**src/rtl/fft_stage_sequencer.sv**
```systemverilog
// -----------------------------------------------------------------------------
// fft_stage_sequencer
//
// Walks the radix-2 butterfly core through all FFT_N stages of one in-place
// FFT frame. For each stage it issues one butterfly pair index per cycle
// (tagging the first and last pair), waits for the core's write-back stream to
// drain, then flips the ping-pong RAM bank and advances to the next stage.
//
// Ports
//   clk        clock
//   reset      synchronous, active-high reset
//   start      1-cycle pulse, begins a frame (accepted from idle only)
//   hold       stalls pair issue (RAM port / twiddle not ready)
//   busy       high from accepted start until done
//   done       1-cycle pulse at end of frame (normal or drain timeout)
//   err        sticky: drain timeout or write-back count mismatch
//   fft_stage  current stage index for core and twiddle ROM
//   bf_iact    pair valid to core
//   bf_ictrl   [0]=first pair of stage, [1]=last pair of stage
//   rd_addr    pair index of this issue
//   rd_bank    ping-pong bank read this stage (write bank is ~rd_bank)
//   bf_oact    core write-back valid
//   bf_octrl   write-back tags, same encoding as bf_ictrl
// -----------------------------------------------------------------------------
module fft_stage_sequencer #(
    parameter int FFT_N          = 10,
    parameter int STAGE_COUNT_BW = 4,
    parameter int DRAIN_TIMEOUT  = 64
) (
    input  logic                      clk,
    input  logic                      reset,
    input  logic                      start,
    input  logic                      hold,
    output logic                      busy,
    output logic                      done,
    output logic                      err,
    output logic [STAGE_COUNT_BW-1:0] fft_stage,
    output logic                      bf_iact,
    output logic [1:0]                bf_ictrl,
    output logic [FFT_N-2:0]          rd_addr,
    output logic                      rd_bank,
    input  logic                      bf_oact,
    input  logic [1:0]                bf_octrl
);

    localparam int PAIR_BW = FFT_N - 1;
    localparam int RET_BW  = FFT_N;
    localparam int TO_BW   = $clog2(DRAIN_TIMEOUT + 1);

    localparam logic [PAIR_BW-1:0]        LAST_PAIR  = '1;
    localparam logic [RET_BW-1:0]         RET_LAST   = RET_BW'((1 << (FFT_N - 1)) - 1);
    localparam logic [TO_BW-1:0]          TO_LAST    = TO_BW'(DRAIN_TIMEOUT - 1);
    localparam logic [STAGE_COUNT_BW-1:0] LAST_STAGE = STAGE_COUNT_BW'(FFT_N - 1);

    typedef enum logic [1:0] {
        S_IDLE,
        S_ISSUE,
        S_DRAIN,
        S_NEXT
    } state_t;

    state_t                    state_reg,     state_next;
    logic [PAIR_BW-1:0]        pair_cnt_reg,  pair_cnt_next;
    logic [RET_BW-1:0]         ret_cnt_reg,   ret_cnt_next;
    logic [TO_BW-1:0]          drain_cnt_reg, drain_cnt_next;
    logic                      busy_reg,      busy_next;
    logic                      done_reg,      done_next;
    logic                      err_reg,       err_next;
    logic [STAGE_COUNT_BW-1:0] stage_reg,     stage_next;
    logic                      iact_reg,      iact_next;
    logic [1:0]                ictrl_reg,     ictrl_next;
    logic [PAIR_BW-1:0]        rd_addr_reg,   rd_addr_next;
    logic                      rd_bank_reg,   rd_bank_next;

    // The first-of-stage return tag carries no information for draining;
    // only the last-pair tag ends a stage.
    logic unused_octrl_first;
    assign unused_octrl_first = bf_octrl[0];

    always_ff @(posedge clk) begin
        if (reset) begin
            state_reg     <= S_IDLE;
            pair_cnt_reg  <= '0;
            ret_cnt_reg   <= '0;
            drain_cnt_reg <= '0;
            busy_reg      <= 1'b0;
            done_reg      <= 1'b0;
            err_reg       <= 1'b0;
            stage_reg     <= '0;
            iact_reg      <= 1'b0;
            ictrl_reg     <= 2'b00;
            rd_addr_reg   <= '0;
            rd_bank_reg   <= 1'b0;
        end else begin
            state_reg     <= state_next;
            pair_cnt_reg  <= pair_cnt_next;
            ret_cnt_reg   <= ret_cnt_next;
            drain_cnt_reg <= drain_cnt_next;
            busy_reg      <= busy_next;
            done_reg      <= done_next;
            err_reg       <= err_next;
            stage_reg     <= stage_next;
            iact_reg      <= iact_next;
            ictrl_reg     <= ictrl_next;
            rd_addr_reg   <= rd_addr_next;
            rd_bank_reg   <= rd_bank_next;
        end
    end

    always_comb begin
        state_next     = state_reg;
        pair_cnt_next  = pair_cnt_reg;
        ret_cnt_next   = ret_cnt_reg;
        drain_cnt_next = drain_cnt_reg;
        busy_next      = busy_reg;
        done_next      = 1'b0;
        err_next       = err_reg;
        stage_next     = stage_reg;
        iact_next      = 1'b0;
        ictrl_next     = 2'b00;
        rd_addr_next   = rd_addr_reg;
        rd_bank_next   = rd_bank_reg;

        // Write-backs may start arriving before the last pair is issued, so
        // they are counted in both ISSUE and DRAIN.
        if ((state_reg == S_ISSUE || state_reg == S_DRAIN) && bf_oact) begin
            ret_cnt_next = ret_cnt_reg + RET_BW'(1);
        end

        case (state_reg)
            S_IDLE: begin
                // done_reg is high during the first idle cycle; a start in
                // that cycle belongs to the frame just finished and is dropped.
                if (start && !done_reg) begin
                    state_next     = S_ISSUE;
                    stage_next     = '0;
                    rd_bank_next   = 1'b0;
                    pair_cnt_next  = '0;
                    ret_cnt_next   = '0;
                    drain_cnt_next = '0;
                    err_next       = 1'b0;
                    busy_next      = 1'b1;
                end
            end

            S_ISSUE: begin
                if (!hold) begin
                    iact_next     = 1'b1;
                    rd_addr_next  = pair_cnt_reg;
                    ictrl_next    = {pair_cnt_reg == LAST_PAIR, pair_cnt_reg == '0};
                    pair_cnt_next = pair_cnt_reg + PAIR_BW'(1);
                    if (pair_cnt_reg == LAST_PAIR) begin
                        state_next     = S_DRAIN;
                        drain_cnt_next = '0;
                    end
                end
            end

            S_DRAIN: begin
                drain_cnt_next = drain_cnt_reg + TO_BW'(1);
                if (bf_oact && bf_octrl[1]) begin
                    // Last-tagged return: the stage is over either way, but a
                    // short or long count means data was lost or duplicated.
                    if (ret_cnt_reg != RET_LAST) begin
                        err_next = 1'b1;
                    end
                    state_next = S_NEXT;
                end else if (drain_cnt_reg == TO_LAST) begin
                    err_next   = 1'b1;
                    state_next = S_IDLE;
                    done_next  = 1'b1;
                    busy_next  = 1'b0;
                end
            end

            S_NEXT: begin
                rd_bank_next  = ~rd_bank_reg;
                pair_cnt_next = '0;
                ret_cnt_next  = '0;
                if (stage_reg == LAST_STAGE) begin
                    state_next = S_IDLE;
                    done_next  = 1'b1;
                    busy_next  = 1'b0;
                end else begin
                    stage_next = stage_reg + STAGE_COUNT_BW'(1);
                    state_next = S_ISSUE;
                end
            end

            default: begin
                state_next = S_IDLE;
            end
        endcase
    end

    assign busy      = busy_reg;
    assign done      = done_reg;
    assign err       = err_reg;
    assign fft_stage = stage_reg;
    assign bf_iact   = iact_reg;
    assign bf_ictrl  = ictrl_reg;
    assign rd_addr   = rd_addr_reg;
    assign rd_bank   = rd_bank_reg;

endmodule

```
**config.mk**
```make
export PLATFORM = ihp-sg13g2
export DESIGN_NAME = fft_stage_sequencer
export DESIGN_NICKNAME = d
export VERILOG_FILES = /design/src/rtl/fft_stage_sequencer.sv
export SDC_FILE = /design/constraint.sdc
export NUM_CORES = 1
export LEC_CHECK = 0
export BUFFER_PORTS_ARGS = -buffer_cell sg13g2_buf_4
export CORE_MARGIN = 24
export CORE_UTILIZATION = 45
export CTS_BUF_LIST = sg13g2_buf_8
export DETAILED_ROUTE_END_ITERATION = 7
export PLACE_DENSITY = 0.65
export SKIP_LAST_GASP = 1
export SLEW_MARGIN = 20
export SYNTH_ARGS = -nofsm -noshare
export SYNTH_HDL_FRONTEND = slang
export SYNTH_SLANG_ARGS = --single-unit
```
**constraint.sdc**
```tcl
create_clock -name clk -period 1.5 [get_ports clk]
set_clock_uncertainty 0.15 [all_clocks]
set_input_delay 0.075 -clock clk [delete_from_list [all_inputs] [get_ports clk]]
set_output_delay 0.075 -clock clk [all_outputs]
set_load 0.005 [all_outputs]
```
**ihp-sg13g2_excerpts/config.mk**
```make
# Excerpt of ihp-sg13g2/config.mk
# A value set with ?= is a default, which the design's own settings replace.
export DONT_USE_CELLS += \
sg13g2_lgcp_1 \
sg13g2_sighold \
sg13g2_slgcp_1 \
sg13g2_dfrbp_2
export CORE_MARGIN ?= 17.5
export PLACE_DENSITY ?= 0.65
export MIN_ROUTING_LAYER    ?= Metal2
export MAX_ROUTING_LAYER    ?= Metal5
```
**ihp-sg13g2_excerpts/tech.lef**
```lef
# Excerpt of ihp-sg13g2/lef/sg13g2_tech.lef
LAYER Metal1
  TYPE ROUTING ;
  DIRECTION HORIZONTAL ;
  PITCH 0.42 ;
  WIDTH 0.16 ;
END Metal1
LAYER Metal2
  TYPE ROUTING ;
  DIRECTION VERTICAL ;
  PITCH 0.48 ;
  WIDTH 0.20 ;
END Metal2
LAYER Metal3
  TYPE ROUTING ;
  DIRECTION HORIZONTAL ;
  PITCH 0.42 ;
  WIDTH 0.20 ;
END Metal3
LAYER Metal4
  TYPE ROUTING ;
  DIRECTION VERTICAL ;
  PITCH 0.48 ;
  WIDTH 0.20 ;
END Metal4
LAYER Metal5
  TYPE ROUTING ;
  DIRECTION HORIZONTAL ;
  PITCH 0.42 ;
  WIDTH 0.20 ;
END Metal5
# Excerpt of ihp-sg13g2/lef/sg13g2_stdcell.lef
SITE CoreSite
  CLASS CORE ;
  SIZE 0.48 BY 3.78 ;
END CoreSite
```
**ihp-sg13g2_excerpts/setRC.tcl**
```tcl
# Excerpt of ihp-sg13g2/setRC.tcl
# Resistance in kohm and capacitance in pF, per um of wire. Final timing uses extracted values instead.
set_layer_rc -layer Metal2 -resistance 2.53519E-03 -capacitance 1.69121E-04
set_layer_rc -layer Metal3 -resistance 1.54329E-03 -capacitance 1.82832E-04
set_layer_rc -layer Metal4 -resistance 6.31424E-04 -capacitance 1.66454E-04
set_layer_rc -layer Metal5 -resistance 6.84051E-04 -capacitance 8.57431E-05
set_wire_rc -signal -resistance 2.07259E-03 -capacitance 1.73072E-04
set_wire_rc -clock -resistance 2.48603E-03 -capacitance 1.44812E-04
```
**ihp-sg13g2_excerpts/cells.lib**
```liberty
/* An excerpt, not the whole library; the values are those that the flow read. It holds, for a
   selection of cell families, the type with the most instances after synthesis of run 1. Some cells
   of the worst setup path after layout of run 1 are included. Some of that path's arcs have their
   delay table, in full. Further tables are examples, with their first few index points only. Other
   cells, attributes and tables are omitted. */
/* ihp-sg13g2/lib/sg13g2_stdcell_typ_1p20V_25C.lib */
library (sg13g2_stdcell_typ_1p20V_25C) {
  delay_model : table_lookup;
  capacitive_load_unit (1,pf);
  leakage_power_unit : "1pW";
  time_unit : "1ns";
  voltage_unit : "1V";
  input_threshold_pct_fall : 50;
  input_threshold_pct_rise : 50;
  nom_temperature : 25;
  nom_voltage : 1.2;
  output_threshold_pct_fall : 50;
  output_threshold_pct_rise : 50;
  slew_lower_threshold_pct_fall : 20;
  slew_lower_threshold_pct_rise : 20;
  slew_upper_threshold_pct_fall : 80;
  slew_upper_threshold_pct_rise : 80;
  operating_conditions (sg13g2_stdcell_typ_1p20V_25C) {
    process : 1;
    temperature : 25;
    voltage : 1.2;
  }
  power_lut_template (POWER_7x7ds1) {
    variable_1 : input_transition_time;
    variable_2 : total_output_net_capacitance;
  }
  lu_table_template (TIMING_DELAY_7x7ds1) {
    variable_1 : input_net_transition;
    variable_2 : total_output_net_capacitance;
  }
  power_lut_template (passive_POWER_7x1ds1) {
    variable_1 : input_transition_time;
  }
  cell (sg13g2_a21oi_1) {
    area : 9.072;
    pin (Y) {
      direction : "output";
      function : "!((A1*A2)+B1)";
      timing () {
        related_pin : "A2";
        timing_sense : negative_unate;
        timing_type : combinational;
        cell_fall (TIMING_DELAY_7x7ds1) {
          index_1 ("0.0186, 0.0966, 0.174, 0.3294, 0.6408, 1.263, 2.5074");
          index_2 ("0.001, 0.0234, 0.039, 0.0648, 0.108, 0.18, 0.3");
          values ( \
            "0.0437264, 0.138243, 0.202253, 0.307777, 0.484323, 0.777835, 1.26719", \
            "0.0725252, 0.175583, 0.240124, 0.345771, 0.522307, 0.816419, 1.30523", \
            "0.0914559, 0.207923, 0.275062, 0.381905, 0.558629, 0.85247, 1.34211", \
            "0.117786, 0.261257, 0.336195, 0.449849, 0.629933, 0.924408, 1.41415", \
            "0.153592, 0.344823, 0.436272, 0.566693, 0.762833, 1.06775, 1.55973", \
            "0.200996, 0.46861, 0.587389, 0.752247, 0.983912, 1.32493, 1.84301", \
            "0.265774, 0.637842, 0.805929, 1.027, 1.32473, 1.73945, 2.33171" \
          );
        }
      }
    }
    pin (A1) {
      direction : "input";
      capacitance : 0.00301392;
    }
    pin (A2) {
      direction : "input";
      capacitance : 0.00304949;
    }
    pin (B1) {
      direction : "input";
      capacitance : 0.00287829;
    }
  }
  cell (sg13g2_and4_1) {
    area : 14.5152;
    pin (X) {
      direction : "output";
      function : "(A*B*C*D)";
      timing () {
        related_pin : "D";
        timing_sense : positive_unate;
        timing_type : combinational;
        cell_rise (TIMING_DELAY_7x7ds1) {
          index_1 ("0.0186, 0.0966, 0.174, 0.3294, 0.6408, 1.263, 2.5074");
          index_2 ("0.001, 0.0234, 0.039, 0.0648, 0.108, 0.18, 0.3");
          values ( \
            "0.139669, 0.222515, 0.268042, 0.340424, 0.460277, 0.659686, 0.992166", \
            "0.167619, 0.250848, 0.296248, 0.368772, 0.488779, 0.688332, 1.02136", \
            "0.188147, 0.272422, 0.317811, 0.390374, 0.51056, 0.710065, 1.04319", \
            "0.219707, 0.306693, 0.352879, 0.425586, 0.545731, 0.74549, 1.07782", \
            "0.266848, 0.358678, 0.406037, 0.478739, 0.599117, 0.799065, 1.13135", \
            "0.328531, 0.433812, 0.482444, 0.556144, 0.67682, 0.876498, 1.209", \
            "0.406744, 0.535035, 0.590055, 0.667628, 0.790693, 0.991839, 1.32368" \
          );
        }
      }
    }
    pin (A) {
      direction : "input";
      capacitance : 0.00236977;
    }
    pin (B) {
      direction : "input";
      capacitance : 0.00249579;
    }
    pin (C) {
      direction : "input";
      capacitance : 0.00249119;
    }
    pin (D) {
      direction : "input";
      capacitance : 0.00249915;
    }
  }
  cell (sg13g2_dfrbpq_1) {
    area : 48.9888;
    cell_leakage_power : 510.516;
    pin (Q) {
      direction : "output";
      function : "IQ";
    }
    pin (CLK) {
      direction : "input";
      capacitance : 0.00276968;
      internal_power () {
        rise_power (passive_POWER_7x1ds1) {
          index_1 ("0.0186, 0.0966, 0.174");
          values ( \
            "0.0110468, 0.0106605, 0.0106869" \
          );
        }
      }
    }
    pin (D) {
      direction : "input";
      capacitance : 0.00141962;
    }
    pin (RESET_B) {
      direction : "input";
      capacitance : 0.00508666;
    }
    ff (IQ,IQN) {
      clear : "RESET_B'";
      clocked_on : "CLK";
      next_state : "D";
    }
  }
  cell (sg13g2_nand2_1) {
    area : 7.2576;
    cell_leakage_power : 81.2456;
    pin (Y) {
      direction : "output";
      function : "!(A*B)";
    }
    pin (A) {
      direction : "input";
      capacitance : 0.00288593;
    }
    pin (B) {
      direction : "input";
      capacitance : 0.00297812;
    }
  }
  cell (sg13g2_nor2_1) {
    area : 7.2576;
    cell_leakage_power : 82.9235;
    pin (Y) {
      direction : "output";
      function : "!(A+B)";
      internal_power () {
        related_pin : "B";
        rise_power (POWER_7x7ds1) {
          index_1 ("0.0186, 0.0966");
          index_2 ("0.001, 0.0234, 0.039");
          values ( \
            "0.00214703, 0.00254861, 0.00255102", \
            "0.00206685, 0.00230515, 0.00233929" \
          );
        }
      }
    }
    pin (A) {
      direction : "input";
      capacitance : 0.00304068;
    }
    pin (B) {
      direction : "input";
      capacitance : 0.00291906;
    }
  }
}
```
## Yosys cells after proc, flatten, opt, wreduce, memory -nomap -nowiden

Index checks and enable logic that the tools add are counted.

- Input port bits: 7
- Logic and storage cells: 93
- Output and inout port bits: 20
- Bits in registers: 48

- Equality and inequality tests: 16
- Reduce and logical (&&, ||, !) cells: 22
- Add/sub/neg operators: 4
- Multiplexer cells: 36
- Bitwise logic cells: 3

Operators with widths:

| operator | number |
|---|---|
| one-hot mux 9 bit (3 select lines) | 1 |
| 2-to-1 mux 7 bit | 3 |
| one-hot mux 7 bit (3 select lines) | 1 |
| 2-to-1 mux 10 bit | 2 |
| one-hot mux 10 bit (2 select lines) | 1 |
| 2-to-1 mux 9 bit | 2 |
| 2-to-1 mux 1 bit | 13 |
| AND reduction 4 bit | 3 |
| adder 10 x 1 -> 10 bit (second input constant) | 1 |
| 2-to-1 mux 2 bit | 5 |
| != test 10 x 9 -> 1 bit (second input constant) | 1 |
| != test 2 bit (second input constant) | 5 |
| adder 9 x 1 -> 9 bit (second input constant) | 1 |
| == test 9 bit (second input constant) | 1 |
| logical NOT 9 bit | 1 |
| nonzero test 3 bit | 3 |
| 2-to-1 mux 4 bit | 2 |
| one-hot mux 2 bit (4 select lines) | 1 |
| one-hot mux 4 bit (2 select lines) | 1 |
| adder 7 x 1 -> 7 bit (second input constant) | 1 |
| == test 7 x 6 -> 1 bit (second input constant) | 1 |
| one-hot mux 1 bit (2 select lines) | 3 |
| AND reduction 3 bit | 2 |
| AND reduction 5 bit | 1 |
| other kinds (17) | 25 |

## Longest topological paths before layout

Gate-level depths: netlist of run 1.

- Depth after elaboration: 6
- Gate-level depth with buffers: 7
- Mapped depth without buffers: 5

## Worst setup path after synthesis of run 1

OpenSTA, ideal clock, no wires.

- Kind: reg2reg
- From: register drain_cnt_reg[2]
- To: register err_reg, in the netlist err
- Library setup time: 122 ps
- Data required time: 1228 ps
- Arrival: 979 ps
- Buffers on the path: 0
- Setup slack: 249 ps
- Cell stages (with the launch flop): 6
- Cells stage by stage: dfrbpq_1 > and3_2 > and4_1 > a21oi_1 > nor4_1 > mux2_1

- Word-level cells in the longest chain between the ends: 3

Ends and longest elaborated chain:

| item | RTL line | RTL |
|---|---|---|
| start: declaration | 65 | `logic [TO_BW-1:0] drain_cnt_reg, drain_cnt_next;` |
| start signal: assignment | 98 | `drain_cnt_reg <= drain_cnt_next;` |
| == test 7 x 6 -> 1 bit | 168 | `end else if (drain_cnt_reg == TO_LAST) begin` |
| != test 3 x 1 -> 1 bit (no line) | - |  |
| AND reduction 4 bit (no line) | - |  |
| end signal: assignment | 101 | `err_reg <= err_next;` |
| end: declaration | 68 | `logic err_reg, err_next;` |

Every way passes these cells.
A chain may end at the register's enable or synchronous reset.

## Worst setup path in the final report of run 1

Ends and elaborated chain as after synthesis.

## The excerpt's cells in the synthesized netlist of run 1

Instances and area:

| cell | number | area of all instances (µm²) |
|---|---|---|
| dfrbpq_1 | 48 | 2351.5 |
| nor2_1 | 35 | 254.0 |
| nand2_1 | 33 | 239.5 |
| a21oi_1 | 30 | 272.2 |
| and4_1 | 2 | 29.0 |
| other types (29) | 132 | 1367.9 |
| total | 280 | 4514.1 |

## Worst setup path after layout of run 1, arc by arc

Extracted parasitics: loads include the wires, and delays are computed at the effective capacitance, not at the whole load.

- Kind: reg2reg
- Launch clock arrival: 0.1711 ns

Arc by arc:

| cell | arc | edge in and out | wire delay to the input (ns) | input slew (ns) | load (pF) | cell delay (ns) | output arrival (ns) |
|---|---|---|---|---|---|---|---|
| dfrbpq_1 | CLK -> Q | rise -> rise | 0.0000 | 0.0272 | 0.0183 | 0.2108 | 0.3820 |
| and3_2 | C -> X | rise -> rise | 0.0001 | 0.0821 | 0.0169 | 0.1804 | 0.5624 |
| and4_1 | D -> X | rise -> rise | 0.0002 | 0.0591 | 0.0210 | 0.2280 | 0.7906 |
| a21oi_1 | A2 -> Y | rise -> fall | 0.0004 | 0.1083 | 0.0075 | 0.1061 | 0.8971 |
| nor4_1 | C -> Y | fall -> rise | 0.0000 | 0.0692 | 0.0066 | 0.1802 | 1.0773 |
| mux2_1 | S -> X | rise -> fall | 0.0001 | 0.1685 | 0.0049 | 0.2032 | 1.2806 |

- Arrival: 1.2806 ns
- Data required time: 1.4060 ns
- Setup slack: 0.1254 ns

==> metrics.txt, run 1 <==
# TYPE chip_impl_metric gauge
chip_impl_info{name="status",value="complete, no violations"} 1
chip_impl_metric{name="drt_pass1_iterations",unit=""} 4
chip_impl_metric{name="antenna_found_initial",unit=""} 0
chip_impl_metric{name="h-tree-depth",unit=""} 3
chip_impl_metric{name="chipHeight",unit="um"} 148.2
chip_impl_metric{name="synth.ff_latch_count",unit=""} 48
chip_impl_metric{name="synth_top_area_share",unit="%"} 52.09
chip_impl_info{name="worst_setup_path_endpoint",value="err"} 1
chip_impl_info{name="critical-path-slowest-cell",value="and4_1"} 1
chip_impl_metric{name="dieWidth",unit="um"} 148.2
chip_impl_metric{name="yosys.area_share.simple",unit="%"} 27.21
chip_impl_info{name="worstReg2RegEnd",value="err"} 1
chip_impl_metric{name="design.final.nets",unit=""} 386
chip_impl_metric{name="clkTransAtPathRegs",unit="ns"} 0.03
chip_impl_metric{name="ir_worst_vdd",unit="V"} 0.003444
chip_impl_metric{name="p_sw_share",unit="%"} 15.14
chip_impl_info{name="synth_comb_area_leader",value="simple AND/OR/NAND/NOR gates"} 1
chip_impl_metric{name="rr_worst_depth",unit=""} 5
chip_impl_metric{name="finalSetupTns",unit="ns"} 0
chip_impl_metric{name="start_util",unit="%"} 47.85
chip_impl_metric{name="worst_slew_margin_rel",unit="%"} 85.89
chip_impl_metric{name="p_clk_share",unit="%"} 28.8
chip_impl_metric{name="dp.final_hpwl",unit="um"} 5975
chip_impl_info{name="setup_crit_start_kind",value="flop"} 1
chip_impl_metric{name="placeableCoreArea",unit="mm2"} 0.009435
chip_impl_info{name="ctsRootBufferMaster",value="buf_8"} 1
chip_impl_metric{name="cts-buffers-inserted",unit=""} 9
chip_impl_metric{name="arrival",unit="ns"} 1.28
chip_impl_info{name="netlist_top_cells_count",value="48 x dfrbpq_1, 35 x nor2_1, 33 x nand2_1, 30 x a21oi_1, 15 x xnor2_1"} 1
chip_impl_metric{name="finish.instance_area",unit="mm2"} 0.005556
chip_impl_metric{name="first_global_vias",unit=""} 2168
chip_impl_metric{name="die_area",unit="mm2"} 0.02195
chip_impl_metric{name="diodes",unit=""} 0
chip_impl_info{name="timing.critical_path.cells",value="and3_2 -> and4_1 -> a21oi_1 -> nor4_1 -> mux2_1"} 1
chip_impl_metric{name="synth_xor_area_share",unit="%"} 6.110
chip_impl_metric{name="drt_wl_total",unit="um"} 7722
chip_impl_metric{name="boundaryPins",unit=""} 27
chip_impl_metric{name="switching_power",unit="uW"} 397.5
chip_impl_metric{name="slowest_delay",unit="ns"} 0.23
chip_impl_metric{name="worst_skew_pair.late_latency",unit="ns"} 0.17
chip_impl_metric{name="detailed_route_via_count",unit=""} 2072
chip_impl_metric{name="gr-usage-all-layers",unit="%"} 5.172
chip_impl_metric{name="place.port_buffers",unit=""} 25
chip_impl_info{name="worst-setup-path-type",value="reg2reg"} 1
chip_impl_metric{name="timing.final.hold_violations",unit=""} 0
chip_impl_metric{name="period_share",unit="%"} 91.64
chip_impl_metric{name="pins_over_their_fanout_limit",unit=""} 0
chip_impl_metric{name="post_synth_instance_area",unit="mm2"} 0.004514
chip_impl_info{name="r2r-start",value="drain_cnt_reg[2]"} 1
chip_impl_metric{name="cts_sinks",unit=""} 48
chip_impl_metric{name="place_area",unit="mm2"} 0.005314
chip_impl_metric{name="worst_ep_required_time",unit="ns"} 1.41
chip_impl_metric{name="max_cap_viol_count",unit=""} 0
chip_impl_metric{name="first_iter_violations",unit=""} 110
chip_impl_info{name="grt_setup_unrepaired",value="no"} 1
chip_impl_metric{name="synth-seq-area-share",unit="%"} 52.09
chip_impl_metric{name="clock_tree.buffer_depth",unit=""} 2
chip_impl_metric{name="placementRows",unit=""} 25
chip_impl_metric{name="route.antenna.remaining_nets",unit=""} 0
chip_impl_metric{name="share_seq_of_total_power",unit="%"} 66.7
chip_impl_info{name="critical_path.endpoint_type",value="flop"} 1
chip_impl_metric{name="syn_avg_cell_area",unit="um2"} 16.12
chip_impl_metric{name="internal_power",unit="uW"} 2227
chip_impl_metric{name="dpl_worst_slack",unit="ns"} 0.1141
chip_impl_info{name="holdCritPathClass",value="in2reg"} 1
chip_impl_metric{name="ys.warnings.count",unit=""} 1
chip_impl_info{name="worst_setup_path_startpoint",value="drain_cnt_reg[2]"} 1
chip_impl_metric{name="postSynthCellCount",unit=""} 280
chip_impl_info{name="postSynth.topFlopCell",value="dfrbpq_1"} 1
chip_impl_metric{name="p_per_area",unit="mW/mm2"} 472.5
chip_impl_info{name="synth_area_leaders",value="dfrbpq_1 52%, a21oi_1 6.0%, nor2_1 5.6%"} 1
chip_impl_metric{name="drc",unit=""} 0
chip_impl_metric{name="largest_register_ffs",unit=""} 10
chip_impl_metric{name="grt_start_max_net_pins",unit=""} 9
chip_impl_metric{name="final_util",unit="%"} 58.88
chip_impl_info{name="min-delay-start",value="bf_oact"} 1
chip_impl_metric{name="global_route_wire_length_before_repair",unit="um"} 12730
chip_impl_metric{name="post_synth_mux_area_share",unit="%"} 0.4019
chip_impl_metric{name="r2r_slack",unit="ns"} 0.13
chip_impl_metric{name="worst_slew_pin_slew",unit="ns"} 0.3539
chip_impl_metric{name="static-leakage-power",unit="uW"} 0.2648
chip_impl_metric{name="routabilityCongestion",unit=""} 0.4983
chip_impl_metric{name="post-route-worst-setup-slack",unit="ns"} 0.1254
chip_impl_metric{name="finalMaxSlewViolations",unit=""} 0
chip_impl_info{name="post-synth-top-area-cell",value="dfrbpq_1"} 1
chip_impl_info{name="synthMostInstantiatedCell",value="dfrbpq_1"} 1
chip_impl_metric{name="max_clock_freq",unit="GHz"} 0.7275
chip_impl_metric{name="drt-vias-per-instance",unit=""} 5.496
chip_impl_info{name="cts_tree",value="done"} 1
chip_impl_metric{name="synth-compound-area-share",unit="%"} 10.69
chip_impl_metric{name="grt-ovfl-total",unit=""} 0
chip_impl_metric{name="share_of_final_layout_standard_cells_stronger_than_drive_strength_1",unit="%"} 12.20
chip_impl_metric{name="setup-violations-final",unit=""} 0
chip_impl_metric{name="finalWorstPathRequiredPeriod",unit="ns"} 1.375
chip_impl_metric{name="crit_fanout",unit=""} 4
chip_impl_metric{name="combinationalPowerShare",unit="%"} 4.5
chip_impl_metric{name="taps",unit=""} 0
chip_impl_metric{name="detail_route.wl_per_cell",unit="um"} 20.48
chip_impl_metric{name="cell_variety_after_synth",unit=""} 34
chip_impl_metric{name="layout.filler_cells",unit=""} 528
chip_impl_metric{name="areaGrowthSynthToFinish",unit="%"} 23.07
[critical path, delay by kind of cell, from the launching register on]
family | cells | cell delay, ns
AOI/OAI and AO/OA | 1 | 0.11
DFF | 1 | 0.21
muxes | 1 | 0.20
and+or+nand+nor | 3 | 0.59
[through the flow]
stage | hold slack, ns | std cells | power [uW]
2_1_floorplan | 0.08010 | 327 | 1838
3_3_place_gp | 0.1127 | 366 | 1877
3_5_place_dp | 0.1115 | 366 | 1879
4_1_cts | 0.01814 | 376 | 2649
5_1_grt | 0.01983 | 377 | 2717
6_report | 0.03183 | 377 | 2625
[what timing repair did]
action                                 4_1_cts  5_1_grt
setup endpoints to repair                    0        4
endpoints found under the hold margin        3        0
hold buffers                                 1        0
gates resized for setup                      0        1
setup buffers                                0        1
[placed cells by master, fill, tap and decap left out, drive strengths merged, types with 5 or more instances in the layout]
cell	instances
o21ai	14
nand3	8
nand2	33
nor2b	9
nand2b	7
buf	60
dfrbpq	48
a21oi	30
inv	10
and3	5
nand4	8
nor3	10
and2	9
nor2	37
tiehi	48
xnor2	15
[cell families after synthesis]
group / Yosys count
and+or+nand+nor: 139
AOI/OAI and AO/OA: 51
DFF: 48
buffers and inverters: 21
xor gates and xnor gates: 19
muxes: 1
other: 1
[power by group through the flow]
stage,clock (uW),sequential (uW),combinational [uW]
final,757,1750,117
after global routing,836,1750,131
after CTS,785,1750,114
after detailed placement,0,1770,112
after global placement,0,1770,110
after floorplan,0,1770,73.0
[cell type report]
type                            count  area (um2)  area share, %
Sequential cell                    48        2351          42.33
Multi-Input combinational cell    210        2009          36.15
Timing Repair Buffer               52       578.8          10.42
Tie cell                           48       348.4          6.270
Clock buffer                        9       212.3          3.821
Inverter                           10       56.25          1.012
[worst min path at each step]
stage                     endpoint  slack, ns  depth (start not counted)
floorplan                  bf_iact       0.08                          0
global route        ret_cnt_reg[0]       0.02                          3
CTS                 ret_cnt_reg[0]       0.02                          3
global placement           rd_bank       0.11                          2
finish              ret_cnt_reg[0]       0.03                          3
detailed placement         rd_bank       0.11                          2
[routing by layer]
| metal | vias up | track usage (%) | routed length, um |
|---|---|---|---|
| Metal5 | - | 0 | 0 |
| Metal4 | 0 | 0 | 174 |
| Metal3 | 33 | 8.132 | 3422 |
| Metal2 | 899 | 13.12 | 4125 |
| Metal1 | 1140 | - | - |
(Power assumes the default switching activity.)
==> run 2: changes to the inputs <==
--- a/config.mk
+++ b/config.mk
@@ -11,6 +11,7 @@
 export CTS_BUF_LIST = sg13g2_buf_8
 export DETAILED_ROUTE_END_ITERATION = 7
 export PLACE_DENSITY = 0.65
+export SETUP_SLACK_MARGIN = 0.15
 export SKIP_LAST_GASP = 1
 export SLEW_MARGIN = 20
 export SYNTH_ARGS = -nofsm -noshare
==> constraint.sdc (replaced) <==
create_clock -name clk -period 1.7 [get_ports clk]
set_clock_uncertainty 0.15 [all_clocks]
set_input_delay 0.085 -clock clk [delete_from_list [all_inputs] [get_ports clk]]
set_output_delay 0.085 -clock clk [all_outputs]
set_load 0.005 [all_outputs]
==> metrics.txt, run 2 (synthesis results as in run 1) <==
# TYPE chip_impl_metric gauge
chip_impl_info{name="layout_common_cells",value="48 x dfrbpq_1, 48 x tiehi, 35 x nor2_1, 33 x nand2_1, 30 x a21oi_1"} 1
chip_impl_metric{name="finalWorstPathRequiredPeriod",unit="ns"} 1.428
chip_impl_metric{name="design.final.nets",unit=""} 378
chip_impl_metric{name="arrival",unit="ns"} 1.30
chip_impl_metric{name="drt_pass1_iterations",unit=""} 4
chip_impl_metric{name="clock_tree.buffer_depth",unit=""} 2
chip_impl_info{name="critical_path.endpoint_type",value="flop"} 1
chip_impl_metric{name="worst_slew_pin_slew",unit="ns"} 0.3418
chip_impl_info{name="status",value="complete, no violations"} 1
chip_impl_info{name="holdCritPathClass",value="in2reg"} 1
chip_impl_metric{name="p_per_area",unit="mW/mm2"} 419.4
chip_impl_metric{name="dieWidth",unit="um"} 148.2
chip_impl_metric{name="slowest_delay",unit="ns"} 0.23
chip_impl_metric{name="worst_skew_pair.late_latency",unit="ns"} 0.17
chip_impl_metric{name="grt_start_max_net_pins",unit=""} 9
chip_impl_metric{name="boundaryPins",unit=""} 27
chip_impl_metric{name="areaGrowthSynthToFinish",unit="%"} 22.03
chip_impl_metric{name="finalSetupTns",unit="ns"} 0
chip_impl_metric{name="die_area",unit="mm2"} 0.02195
chip_impl_info{name="worst_setup_path_endpoint",value="bf_ictrl[0]"} 1
chip_impl_metric{name="first_global_vias",unit=""} 2061
chip_impl_metric{name="grt-ovfl-total",unit=""} 0
chip_impl_metric{name="detail_route.wl_per_cell",unit="um"} 20.80
chip_impl_info{name="critPathTopFamily",value="simple AND/OR/NAND/NOR gates"} 1
chip_impl_metric{name="r2r_slack",unit="ns"} 0.27
chip_impl_info{name="cts_tree",value="done"} 1
chip_impl_metric{name="ir_worst_vdd",unit="V"} 0.004657
chip_impl_metric{name="cts-buffers-inserted",unit=""} 9
chip_impl_metric{name="clkTransAtPathRegs",unit="ns"} 0.03
chip_impl_metric{name="worst_slew_margin_rel",unit="%"} 86.37
chip_impl_metric{name="timing.final.hold_violations",unit=""} 0
chip_impl_metric{name="buffers_and_inverters_on_the_worst_path",unit=""} 1
chip_impl_metric{name="route.antenna.remaining_nets",unit=""} 0
chip_impl_metric{name="chipHeight",unit="um"} 148.2
chip_impl_metric{name="pins_over_their_fanout_limit",unit=""} 0
chip_impl_info{name="worst-setup-path-type",value="reg2reg"} 1
chip_impl_metric{name="setup-violations-final",unit=""} 0
chip_impl_metric{name="cts_sinks",unit=""} 48
chip_impl_metric{name="cts_resized",unit=""} 0
chip_impl_metric{name="worst_ep_required_time",unit="ns"} 1.58
chip_impl_metric{name="place.port_buffers",unit=""} 25
chip_impl_metric{name="diodes",unit=""} 0
chip_impl_info{name="grt_setup_unrepaired",value="yes"} 1
chip_impl_metric{name="max_clock_freq",unit="GHz"} 0.7005
chip_impl_metric{name="whs_path_depth",unit=""} 4
chip_impl_metric{name="antenna_found_initial",unit=""} 0
chip_impl_metric{name="period_share",unit="%"} 83.97
chip_impl_info{name="min-delay-start",value="hold"} 1
chip_impl_metric{name="h-tree-depth",unit=""} 3
chip_impl_metric{name="final_cells",unit=""} 369
chip_impl_metric{name="share_of_final_layout_standard_cells_stronger_than_drive_strength_1",unit="%"} 12.20
chip_impl_metric{name="post-place-cells",unit=""} 357
chip_impl_info{name="worstReg2RegEnd",value="bf_ictrl[0]"} 1
chip_impl_metric{name="p_total",unit="uW"} 2310
chip_impl_metric{name="global_route_wire_length_before_repair",unit="um"} 12570
chip_impl_metric{name="dp.final_hpwl",unit="um"} 5868
chip_impl_metric{name="static-leakage-power",unit="uW"} 0.2639
chip_impl_metric{name="finalMaxSlewViolations",unit=""} 0
chip_impl_info{name="ctsRootBufferMaster",value="buf_8"} 1
chip_impl_metric{name="crit_fanout",unit=""} 7
chip_impl_info{name="critical-path-slowest-cell",value="dfrbpq_1"} 1
chip_impl_metric{name="rr_worst_depth",unit=""} 6
chip_impl_metric{name="gr-usage-all-layers",unit="%"} 5.085
chip_impl_info{name="worst_setup_path_startpoint",value="state_reg[1]"} 1
chip_impl_info{name="setup_crit_start_kind",value="flop"} 1
chip_impl_info{name="r2r-start",value="state_reg[1]"} 1
chip_impl_metric{name="drc",unit=""} 0
chip_impl_metric{name="largest_register_ffs",unit=""} 10
chip_impl_metric{name="max_cap_viol_count",unit=""} 0
chip_impl_metric{name="drt_wl_total",unit="um"} 7676
chip_impl_metric{name="worst-path-stages",unit=""} 6
chip_impl_metric{name="drt-vias-per-instance",unit=""} 5.393
chip_impl_metric{name="detailed_route_via_count",unit=""} 1990
chip_impl_info{name="timing.critical_path.cells",value="buf_1 -> nor2b_1 -> nand2b_1 -> nor2_1 -> nand4_1 -> nor4_1"} 1
chip_impl_metric{name="placeableCoreArea",unit="mm2"} 0.009435
chip_impl_metric{name="routabilityCongestion",unit=""} 0.4998
chip_impl_metric{name="start_util",unit="%"} 47.85
chip_impl_metric{name="taps",unit=""} 0
chip_impl_metric{name="first_iter_violations",unit=""} 109
chip_impl_metric{name="placementRows",unit=""} 25
-- run 2: cell count changes in the layout (fill, tap and decap cells not counted) --
cell,before,now
buf_2,2,1
nor2_2,3,2
buf_1,23,15
buf_8,9,10
nor2_1,34,35
-- run 2: layer usage --
layer / global-route usage (%) / vias up / wire [um]
Metal4: 0 / 0 / 126
Metal3: 7.841 / 23 / 3375
Metal2: 13.10 / 850 / 4175
Metal1: - / 1117 / -
Metal5: 0 / - / 0
-- run 2: cell type report --
type / count / area, um2
tie cells: 48 / 348.4
inverters: 10 / 56.25
fillers: 544 / 3926
flip-flops and latches: 48 / 2351
multi-input cells: 210 / 2005
clock buffers: 9 / 212.3
repair buffers: 44 / 535.2
-- run 2: worst min path at each step --
| stage | to | slack, ns |
|---|---|---|
| global placement | state_reg[1] | 0.11 |
| global route | ret_cnt_reg[0] | 0.03 |
| finish | pair_cnt_reg[0] | 0.05 |
| floorplan | bf_iact | 0.09 |
| detailed placement | state_reg[1] | 0.11 |
| CTS | pair_cnt_reg[0] | 0.04 |
-- run 2: worst reg2reg max path: stages, from the launching register on --
cell and delay, ns:
dfrbpq_1 0.23, buf_1 0.14, nor2b_1 0.16, nand2b_1 0.18, nor2_1 0.15, nand4_1 0.14
nor4_1 0.12
-- run 2: stage by stage --
step	util, %	area, um2	worst slack [ns]	hold slack (ns)
after floorplan	-	4855	0.4492	0.09010
after global placement	55.71	5256	0.2595	0.1087
after detailed placement	55.71	5256	0.2296	0.1080
after CTS	58.13	5485	0.2146	0.03902
after global routing	58.38	5509	0.1500	0.03498
final	58.38	5509	0.2725	0.04679
-- run 2: timing repair --
action / in CTS / in global routing
endpoints found under the hold margin: 3 / 0
hold buffers: 1 / 0
setup buffers: 0 / 2
endpoints found under the setup margin: 0 / 6
-- run 2: power breakdown --
group          total (uW)  internal [uW]  switching, uW
Clock                 662            389            272
Sequential           1550           1540           6.31
Combinational         103           37.6           65.1
==> run 3: changes to the inputs <==
--- a/config.mk
+++ b/config.mk
@@ -10,7 +10,7 @@
 export CORE_UTILIZATION = 45
 export CTS_BUF_LIST = sg13g2_buf_8
 export DETAILED_ROUTE_END_ITERATION = 7
-export PLACE_DENSITY = 0.65
+export PLACE_DENSITY = 0.68
 export SETUP_SLACK_MARGIN = 0.15
 export SKIP_LAST_GASP = 1
 export SLEW_MARGIN = 20
==> constraint.sdc (replaced) <==
create_clock -name clk -period 1.2 [get_ports clk]
set_clock_uncertainty 0.15 [all_clocks]
set_input_delay 0.06 -clock clk [delete_from_list [all_inputs] [get_ports clk]]
set_output_delay 0.06 -clock clk [all_outputs]
set_load 0.005 [all_outputs]
==> metrics.txt, run 3 (synthesis results as in run 1) <==
# TYPE chip_impl_metric gauge
chip_impl_metric{name="placeableCoreArea",unit="mm2"} 0.009435
chip_impl_info{name="ctsRootBufferMaster",value="buf_8"} 1
chip_impl_metric{name="boundaryPins",unit=""} 27
chip_impl_metric{name="crit_fanout",unit=""} 3
chip_impl_metric{name="place.port_buffers",unit=""} 25
chip_impl_metric{name="first_global_vias",unit=""} 2336
chip_impl_metric{name="grt_use_metal4",unit="%"} 0
chip_impl_metric{name="gr-usage-all-layers",unit="%"} 5.419
chip_impl_metric{name="arrival",unit="ns"} 1.13
chip_impl_metric{name="p_clk_share",unit="%"} 28.8
chip_impl_info{name="setup_crit_start_kind",value="flop"} 1
chip_impl_metric{name="metal2_usage",unit="%"} 14.48
chip_impl_metric{name="dpl_worst_slack",unit="ns"} -0.02297
chip_impl_metric{name="finalWorstPathRequiredPeriod",unit="ns"} 1.221
chip_impl_metric{name="detail_route.wl_per_cell",unit="um"} 19.30
chip_impl_info{name="critical_path.endpoint_type",value="flop"} 1
chip_impl_metric{name="design.final.nets",unit=""} 446
chip_impl_metric{name="p_total",unit="uW"} 3395
chip_impl_metric{name="drt-vias-per-instance",unit=""} 5.113
chip_impl_info{name="status",value="finished, violations left"} 1
chip_impl_metric{name="placementRows",unit=""} 25
chip_impl_metric{name="areaGrowthSynthToFinish",unit="%"} 43.77
chip_impl_metric{name="max_cap_viol_count",unit=""} 0
chip_impl_metric{name="timing.final.hold_violations",unit=""} 0
chip_impl_info{name="layout_common_cells",value="61 x buf_1, 48 x tiehi, 37 x dfrbpq_1, 26 x buf_4, 22 x nand2_2"} 1
chip_impl_info{name="cts_tree",value="done"} 1
chip_impl_info{name="globalRoute.busiestLayer",value="Metal2"} 1
chip_impl_info{name="worst-setup-path-type",value="reg2reg"} 1
chip_impl_metric{name="largest_register_ffs",unit=""} 10
chip_impl_metric{name="cts-buffers-inserted",unit=""} 9
chip_impl_metric{name="pins_over_their_fanout_limit",unit=""} 0
chip_impl_metric{name="worst_slew_pin_slew",unit="ns"} 0.2229
chip_impl_metric{name="finalMaxSlewViolations",unit=""} 0
chip_impl_metric{name="static-leakage-power",unit="uW"} 0.2255
chip_impl_metric{name="gr-usage-metal3",unit="%"} 7.954
chip_impl_metric{name="routabilityCongestion",unit=""} 0.4987
chip_impl_metric{name="die_area",unit="mm2"} 0.02195
chip_impl_metric{name="global_route_wire_length_before_repair",unit="um"} 13570
chip_impl_info{name="grt_setup_unrepaired",value="yes"} 1
chip_impl_metric{name="setup-violations-final",unit=""} 5
chip_impl_metric{name="worst_skew_pair.late_latency",unit="ns"} 0.17
chip_impl_metric{name="diodes",unit=""} 0
chip_impl_info{name="violated_checks",value="negative setup slack"} 1
chip_impl_metric{name="share_seq_of_total_power",unit="%"} 64.5
chip_impl_metric{name="taps",unit=""} 0
chip_impl_metric{name="start_util",unit="%"} 47.85
chip_impl_metric{name="chipHeight",unit="um"} 148.2
chip_impl_metric{name="ir_worst_vdd",unit="V"} 0.01177
chip_impl_metric{name="final_cells",unit=""} 443
chip_impl_metric{name="grt-ovfl-total",unit=""} 0
chip_impl_metric{name="drc",unit=""} 0
chip_impl_metric{name="finish.instance_area",unit="mm2"} 0.006490
chip_impl_metric{name="first_iter_violations",unit=""} 160
chip_impl_metric{name="drt_pass1_iterations",unit=""} 4
chip_impl_metric{name="drt_wl_total",unit="um"} 8552
chip_impl_metric{name="p_per_area",unit="mW/mm2"} 523.2
chip_impl_metric{name="switching_power",unit="uW"} 540.1
chip_impl_metric{name="grt_start_max_net_pins",unit=""} 9
chip_impl_metric{name="route.antenna.remaining_nets",unit=""} 0
chip_impl_metric{name="final_util",unit="%"} 68.79
chip_impl_metric{name="cts_sinks",unit=""} 48
chip_impl_metric{name="antenna_found_initial",unit=""} 0
chip_impl_metric{name="combinationalPowerShare",unit="%"} 6.7
chip_impl_info{name="holdCritPathClass",value="in2reg"} 1
chip_impl_metric{name="place_area",unit="mm2"} 0.005576
chip_impl_metric{name="period_share",unit="%"} 101.7
chip_impl_metric{name="detailed_route_via_count",unit=""} 2265
chip_impl_info{name="final_common_cell",value="buf_1"} 1
chip_impl_metric{name="clkTransAtPathRegs",unit="ns"} 0.03
chip_impl_metric{name="internal_power",unit="uW"} 2855
chip_impl_metric{name="share_of_final_layout_standard_cells_stronger_than_drive_strength_1",unit="%"} 31.60
chip_impl_metric{name="worst_ep_required_time",unit="ns"} 1.11
chip_impl_metric{name="h-tree-depth",unit=""} 3
chip_impl_metric{name="post-route-worst-setup-slack",unit="ns"} -0.02096
chip_impl_metric{name="dp.final_hpwl",unit="um"} 6300
chip_impl_metric{name="worst_slew_margin_rel",unit="%"} 91.11
chip_impl_metric{name="max_clock_freq",unit="GHz"} 0.8190
chip_impl_metric{name="dieWidth",unit="um"} 148.2
chip_impl_metric{name="p_sw_share",unit="%"} 15.91
chip_impl_metric{name="clock_tree.buffer_depth",unit=""} 2
chip_impl_metric{name="post-place-cells",unit=""} 394
-- run 3: cell count changes in the layout (fill, tap and decap cells not counted), sizes merged --
cell	delta
buf	+68
inv	+6
-- run 3: final cells by class --
cell class	instances	area, um2
fill	456	2945
sequential	48	2371
multi-input combinational	210	2284
timing repair buffer	112	1185
tie	48	348.4
clock buffer	9	212.3
inverter	10	56.25
clock inverter	6	32.66
-- run 3: path summary, 6_finish.rpt --
path | cells after the start | to | from | slack [ns]
min | 3 | ret_cnt_reg[0] | bf_oact | 0.03
min reg2reg | 2 | rd_addr[4] | rd_addr[4] | 0.14
max reg2reg | 7 | drain_cnt_reg[0] | pair_cnt_reg[5] | -0.02
max | 7 | drain_cnt_reg[0] | pair_cnt_reg[5] | -0.02
-- run 3: routing by layer --
layer / part of all wire [%] / wire length, um
Metal2: 59 / 5003
Metal3: 40 / 3426
Metal5: 0 / 0
Metal4: 1.4 / 123
-- run 3: what timing repair did --
item	4_1_cts	5_1_grt
setup endpoints to repair	46	47
pin swaps	23	25
hold buffers	1	0
resized for setup	46	45
setup buffers	14	19
endpoints found under the hold margin	4	0
-- run 3: critical path, stage by stage, from the launching register on --
cell	delay, ns
dfrbpq_1	0.18
nand4_1	0.17
nor4_2	0.17
a221oi_1	0.13
buf_2	0.11
buf_1	0.07
a21oi_2	0.07
nor2_1	0.04
-- run 3: through the flow --
| step | hold WS [ns] | setup TNS, ns |
|---|---|---|
| 2_1_floorplan | 0.06510 | -0.01880 |
| 3_3_place_gp | 0.1027 | -0.01372 |
| 3_5_place_dp | 0.1057 | -0.05904 |
| 4_1_cts | 0.01171 | -0.07570 |
| 5_1_grt | 0.02708 | -0.8278 |
| 6_report | 0.02695 | -0.05322 |
-- run 3: power groups by stage --
stage | Combinational (uW) | Clock [uW] | Sequential [uW]
detailed placement | 155 | 0 | 2210
CTS | 185 | 1000 | 2190
global route | 248 | 1070 | 2190
finish | 226 | 978 | 2190
global placement | 153 | 0 | 2210
floorplan | 96.3 | 0 | 2210
